## config.mk

```make
export PLATFORM = ihp-sg13g2
export DESIGN_NAME = fifo_reader
export DESIGN_NICKNAME = d
export VERILOG_FILES = /design/src/rtl/fifo_reader.sv
export SDC_FILE = /design/constraint.sdc
export NUM_CORES = 1
export LEC_CHECK = 0
export BUFFER_PORTS_ARGS = -buffer_cell sg13g2_buf_2
export CAP_MARGIN = 20
export CORE_AREA = 17 17 80 83
export CTS_CLUSTER_DIAMETER = 150
export DETAILED_ROUTE_END_ITERATION = 8
export DIE_AREA = 0 0 97 100
export GPL_ROUTABILITY_DRIVEN = 0
export PLACE_DENSITY_LB_ADDON = 0.12
export SYNTH_ARGS = -nofsm -noshare
export SYNTH_HDL_FRONTEND = slang
export SYNTH_SLANG_ARGS = --single-unit
```

## constraint.sdc

```tcl
create_clock -name clk -period 1.36 [get_ports clk]
set_input_delay 0.068 -clock clk [delete_from_list [all_inputs] [get_ports clk]]
set_output_delay 0.068 -clock clk [all_outputs]
set_load 0.02 [all_outputs]
```

## src/rtl/fifo_reader.sv

```systemverilog
// fifo_reader: read-side master for the synchronous FIFO.
// Issues pops under a credit rule, captures the registered pop response and
// re-presents the words on a valid/ready stream through a 2-entry skid buffer.
// Optional feature: define FIFO_READER_BACKOFF_EN to idle for BACKOFF_CYCLES
// after an empty pop response instead of re-polling immediately.
module fifo_reader #(
  parameter int DATA_WIDTH     = 4,
  parameter int BACKOFF_CYCLES = 4
) (
  input  logic                  clk,
  input  logic                  reset,
  output logic                  fifo_rd_en,
  input  logic [DATA_WIDTH-1:0] fifo_rd_data,
  input  logic                  fifo_rd_val,
  output logic [DATA_WIDTH-1:0] out_data,
  output logic                  out_valid,
  input  logic                  out_ready
);

  logic [1:0]            occCount_q, occCount_d;
  logic                  headPtr_q, headPtr_d;
  logic                  tailPtr_q, tailPtr_d;
  logic                  inFlight_q;
  logic [DATA_WIDTH-1:0] skidMem_q [2];
  logic [DATA_WIDTH-1:0] outData_q, outData_d;
  logic                  popNow;
  logic                  captureNow;
  logic                  creditOk;
  logic                  runState;

  // The FIFO valid flag is stale between pops, so a response only counts
  // when a pop was actually issued on the previous edge.
  assign popNow     = out_valid & out_ready;
  assign captureNow = inFlight_q & fifo_rd_val;
  assign out_valid  = (occCount_q != 2'd0);
  assign out_data   = outData_q;

  // A pop may only issue if the word it returns is guaranteed a skid slot,
  // counting words held, the word already in flight, and this cycle's drain.
  assign creditOk   = ({1'b0, occCount_q} + {2'b00, inFlight_q})
                      < (3'd2 + {2'b00, popNow});
  assign fifo_rd_en = reset & runState & creditOk;

`ifdef FIFO_READER_BACKOFF_EN
  typedef enum logic {RUN, BACKOFF} state_e;

  state_e     state_q, state_d;
  logic [7:0] backoffCnt_q, backoffCnt_d;

  // State register and backoff counter.
  always_ff @(posedge clk) begin
    if (!reset) begin
      state_q      <= RUN;
      backoffCnt_q <= 8'd0;
    end else begin
      state_q      <= state_d;
      backoffCnt_q <= backoffCnt_d;
    end
  end

  // Next state: an empty response in RUN starts a fresh backoff window.
  always_comb begin
    state_d      = state_q;
    backoffCnt_d = backoffCnt_q;
    case (state_q)
      RUN: begin
        if (inFlight_q && !fifo_rd_val) begin
          state_d      = BACKOFF;
          backoffCnt_d = 8'(BACKOFF_CYCLES);
        end
      end
      BACKOFF: begin
        if (backoffCnt_q <= 8'd1) begin
          state_d      = RUN;
          backoffCnt_d = 8'd0;
        end else begin
          backoffCnt_d = backoffCnt_q - 8'd1;
        end
      end
      default: state_d = RUN;
    endcase
  end

  // Output decode: pops are only allowed while in RUN.
  always_comb begin
    runState = (state_q == RUN);
  end
`else
  assign runState = 1'b1;
`endif

  // Skid-buffer next state; out_data tracks whichever entry becomes head.
  always_comb begin
    occCount_d = occCount_q;
    headPtr_d  = headPtr_q ^ popNow;
    tailPtr_d  = tailPtr_q ^ captureNow;
    outData_d  = outData_q;
    case ({captureNow, popNow})
      2'b10:   occCount_d = occCount_q + 2'd1;
      2'b01:   occCount_d = occCount_q - 2'd1;
      default: occCount_d = occCount_q;
    endcase
    if (occCount_d != 2'd0) begin
      if (captureNow && (tailPtr_q == headPtr_d)) begin
        outData_d = fifo_rd_data;
      end else begin
        outData_d = skidMem_q[headPtr_d];
      end
    end
  end

  // Control registers; reset drops everything, including held words.
  always_ff @(posedge clk) begin
    if (!reset) begin
      occCount_q <= 2'd0;
      headPtr_q  <= 1'b0;
      tailPtr_q  <= 1'b0;
      inFlight_q <= 1'b0;
      outData_q  <= '0;
    end else begin
      occCount_q <= occCount_d;
      headPtr_q  <= headPtr_d;
      tailPtr_q  <= tailPtr_d;
      inFlight_q <= fifo_rd_en;
      outData_q  <= outData_d;
    end
  end

  // Skid storage needs no reset; occupancy decides what is meaningful.
  always_ff @(posedge clk) begin
    if (reset && captureNow) begin
      skidMem_q[tailPtr_q] <= fifo_rd_data;
    end
  end

  // Simulation-only sanity checks on the credit rule and parameter range.
  always_ff @(posedge clk) begin
    if (reset) begin
      assert (!(captureNow && !popNow && (occCount_q == 2'd2)))
        else $error("fifo_reader: skid buffer overflow");
    end
    assert ((BACKOFF_CYCLES >= 1) && (BACKOFF_CYCLES <= 255))
      else $error("fifo_reader: BACKOFF_CYCLES out of range");
  end

endmodule

```

; After elaboration in Yosys (flattened, before gate mapping)
; Memories as Yosys holds them, arrays and structs flattened. A register that Yosys moved wholly into a read port is not among the register bits.
; Cells that the tools add are included.
[op_classes]
n_bitwise = 5
n_addsub = 4
n_mux = 3
eq_ne = 2
order_cmp = 1
reduce_logical = 4
[op_table]
columns = operator, count
row1 = $pmux W2 S2, 1
row2 = $reduce_bool A2 Y1, 2
row3 = $add A2 B1 Y3, 1
row4 = $add A2 B1 Y3 const A, 1
row5 = $and A1 B1 Y1, 3
row6 = $lt A3 B3 Y1, 1
row7 = $add A2 B1 Y2 const B, 1
row8 = $eq A2 B1 Y1 const B, 1
row9 = $eq A2 B2 Y1 const B, 1
row10 = $mux W1, 2
row11 = $sub A2 B1 Y2 const B, 1
row12 = $xor A1 B1 Y1, 2
row13 = $logic_and A1 B1 Y1, 1
row14 = $logic_not A1 Y1, 1
[totals]
register_bits = 5
out_inout_bits = 6
n_memories = 1
wordCells = 24
in_bits = 8
mem_bits_rw = 8
[memory_table]
columns = name, depth, word_bits, rd, rd_clocked_by_memory_dff, wr, line_no
row1 = skidMem_q, 2, 4, 1, 1, 1, 24  ; logic [DATA_WIDTH-1:0] skidMem_q [2];

; Longest topological paths before layout
[logic_depth]
depth_word = 5
depth_mapped = 7
ltp_nobuf = 5

; Least setup slack after synthesis
; No wires, ideal clock.
[synth_timing]
path_kind = register -> register
startpoint = register occCount_q[1]
endpoint = register outData_q[2], in the netlist out_data[2] (read register of skidMem_q)
period_less_slack_ns = 1.080
path_stages_with_launch = 8
setup_ns = 0.128
arrival_time_ns = 0.951
path_buffers = 2
path_slack_ns = 0.280
required_ns = 1.232
path_cell_list = dfrbpq_1 buf_8 o21ai_1 xnor2_1 buf_8 mux2_1 a21o_1 o21ai_1
[synth_via]
elab_chain_len = 5
word_cells_on_any_way = 9
classes_between = add/sub (2) / eq/ne (2) / mux (1) / bitwise (2) / reduce/logical (2)
[synth_lines]
columns = item, line_no
row1 = "start, declared", 20  ; logic [1:0] occCount_q, occCount_d;
row2 = "start signal, assigned", 121  ; occCount_q <= occCount_d;
row3 = $reduce_bool A2 Y1, 35  ; assign out_valid = (occCount_q != 2'd0);
row4 = $and A1 B1 Y1, 33  ; assign popNow = out_valid & out_ready;
row5 = $eq A2 B1 Y1 or $eq A2 B2 Y1 (tied branches), 98  ; case ({captureNow, popNow})
row6 = $pmux W2 S2, 98
row7 = $reduce_bool A2 Y1, 103  ; if (occCount_d != 2'd0) begin
row8 = "end, declared", 25  ; logic [DATA_WIDTH-1:0] outData_q, outData_d;
; Several ways; a longest one is shown, not always the timed one.
; A chain may end at the register's enable or synchronous reset.

; Worst setup path after layout
[layout_timing]
startpoint = register occCount_q[0]
endpoint = register outData_q[0], in the netlist out_data[0] (read register of skidMem_q)
; Same word-level chain as after synthesis.

==> impl_metrics.py <==
metrics = {
    "clocking": {
        "cts_buffer_depth": 2,
        "cts_buffers": 5,
        "cts_tree": "done",
        "ctsResizeCount": 0,
        "cts.sinks": 17,
        "ctsHoldBuffers": 0,
        "root_buffer": "buf_2",
        "insertion_delay_ns": 0.19,
        "cts.clk_slew.worst_paths_ns": 0.06,
        "ctsHtreeMaxLevel": 2,
        "cts_setup_buffers": 0,
    },
    "yosys": {
        "yosys-top-cells-count": "dfrbpq_1, o21ai_1, nand2_1",
        "netlist_instances": 105,
        "synth_flop_cell": "dfrbpq_1",
        "ys_ff_latch": 17,
        "synth_top_cell_by_area": "dfrbpq_1",
        "ys_warn_count": 1,
        "avgSynthCellArea_um2": 16.73,
        "synth_top_area_share_pct": 47.42,
        "synth.area.top_cells": "dfrbpq_1, o21ai_1, mux2_1",
        "synth.most_common_cell": "dfrbpq_1",
        "yosysUniqueCellTypes": 26,
        "yosysSeqAreaShare_pct": 47.42,
        "mappedNetlistArea_um2": 1756,
    },
    "power_and_ir_drop": {
        "leakage_nw": 117.1,
        "p_per_area_nw_per_um2": 579.0,
        "switchingPower_w": 0.0002260,
        "sequentialPowerShare_pct": 68.8,
        "comb_power_share_pct": 14.1,
        "irDropWorstVdd_uv": 8421,
        "intPower_w": 0.0009286,
        "swShare_pct": 19.57,
        "p_clk_share_pct": 17.0,
    },
    "timing": {
        "setup_viol": 0,
        "fmax_mhz": 843.4,
        "finalHoldViolations": 0,
        "drv_fanout": 0,
        "tightest_slew_ns": 0.2900,
        "tns_ns": 0,
        "rsz0062_at_grt": "no",
        "post-route-period-util_pct": 87.18,
        "finalClockSkew_ns": 0.007529,
        "finalMaxSlewViolations": 0,
        "relSlewSlack_pct": 88.43,
        "timing.final.crit_period_ns": 1.186,
    },
    "die": {
        "start_util_pct": 46.54,
        "dieArea_um2": 9700,
        "ios": 14,
        "fp.dieW_um": 97,
        "core_um2": 3774,
        "tapCellCount": 0,
        "die_h_um": 100,
        "rows": 16,
    },
    "grt": {
        "grt_max_degree": 9,
        "grtUsageTotal_pct": 4.580,
        "grt_pass1_vias": 821,
        "antenna_found_initial": 0,
        "grt.overflow.total": 0,
        "grt_pass1_wl_um": 4622,
    },
    "drt": {
        "vias": 769,
        "drtIter0Drc": 72,
        "vias_per_cell": 5.378,
        "wl_per_cell_um": 19.10,
        "dr.pass1.iters": 4,
        "antenna_left": 0,
        "drt-total-wl_um": 2732,
        "drc": 0,
    },
    "placement": {
        "port_buffers": 13,
        "dpl.hpwl_um": 2160,
    },
    "layout": {
        "fin_nets": 150,
        "nFillCells": 230,
        "antenna_cells": 0,
        "final_layout_size_suffix_gt1_share_pct": 16.08,
        "post-route-util_pct": 52.84,
        "syn_to_final_growth_pct": 13.53,
    },
    "critical_path": {
        "cp-end-kind": "flop",
        "start_kind": "flop",
        "required_ns": 1.44,
        "arrival_ns": 1.27,
        "path_class": "reg -> reg",
        "path_max_fanout": 6,
    },
    "flow_run": {
        "maxCapViolations": 0,
    },
    "worst_hold_path": {
        "hold_path.class": "in -> reg",
    },
    "outcome": {
        "status": "complete, no violations",
    },
}
flip-flops by register name, indices dropped and copies added, names as in the netlist:
signal      flops
inFlight_q      1
headPtr_q       1
out_data        4
tailPtr_q       1
skidMem_q       8
occCount_q      2
power groups by stage:
| stage | sequential [W] | combinational [W] | clock, W |
|---|---|---|---|
| after global routing | 0.000799 | 0.000184 | 0.000232 |
| after global placement | 0.000805 | 0.000163 | 0 |
| after detailed placement | 0.000807 | 0.000163 | 0 |
| after floorplan | 0.000804 | 0.000126 | 0 |
| final | 0.000795 | 0.000163 | 0.000197 |
| after CTS | 0.000795 | 0.000164 | 0.000206 |
worst max-delay path, stage by stage, from the launching register on:
cell and delay, ns:
dfrbpq_1 0.23, o21ai_1 0.12, xnor2_1 0.19, buf_1 0.17, mux2_1 0.19, o21ai_1 0.09, a21o_1 0.09
final cells by class:
| class | count | area [um2] | area share [%] |
|---|---|---|---|
| tie cells | 17 | 123.4 | 6.187 |
| multi-input cells | 73 | 762.0 | 38.22 |
| clock inverters | 3 | 16.33 | 0.8189 |
| repair buffers | 21 | 176.0 | 8.826 |
| flip-flops and latches | 17 | 832.8 | 41.77 |
| inverters | 7 | 38.10 | 1.911 |
| clock buffers | 5 | 45.36 | 2.275 |
cells in the final DEF (no fill, tap or decap), types with 5 or more instances in the layout:
| cell type | n |
|---|---|
| o21ai_1 | 15 |
| nand2_1 | 11 |
| mux2_1 | 5 |
| tiehi | 17 |
| buf_2 | 18 |
| dfrbpq_1 | 17 |
| nand3_1 | 5 |
| nor2_1 | 9 |
| buf_1 | 8 |
| inv_1 | 10 |
worst paths after layout:
path / startpoint / to / slack (ns) / depth (start not counted)
max: occCount_q[0] / out_data[0] / 0.17 / 6
min: fifo_rd_data[1] / skidMem_q[0][1] / 0.06 / 3
max reg2reg: occCount_q[0] / out_data[0] / 0.17 / 6
min reg2reg: out_data[2] / out_data[2] / 0.29 / 2
cell families after synthesis:
group                     count (synthesis)  synth area share (%)
AOI/OAI and AO/OA                        25                 14.36
xor gates and xnor gates                  4                 3.306
buffers and inverters                    14                 8.781
DFF                                      17                 47.42
muxes                                     7                 7.438
other                                     1                0.4132
and+or+nand+nor                          37                 18.29
through the flow:
stage | worst slack (ns) | instance area (um2) | instances | hold WS [ns] | power (W)
after global routing | 0.01869 | 1994 | 143 | 0.04246 | 0.001215
after global placement | 0.2264 | 1932 | 135 | 0.2544 | 0.0009677
after CTS | 0.1555 | 1994 | 143 | 0.04743 | 0.001166
after floorplan | 0.2803 | 1872 | 121 | 0.1636 | 0.0009306
final | 0.1744 | 1994 | 143 | 0.05688 | 0.001155
after detailed placement | 0.1749 | 1932 | 135 | 0.2565 | 0.0009699
layer usage:
layer | vias up | GRT usage, % | routed length (um)
Metal2 | 335 | 11.51 | 1390
Metal5 | - | 0 | 0
Metal3 | 10 | 7.406 | 1260
Metal1 | 424 | - | -
Metal4 | 0 | 0 | 81
No activity file was read; power rests on OpenSTA's default activity.
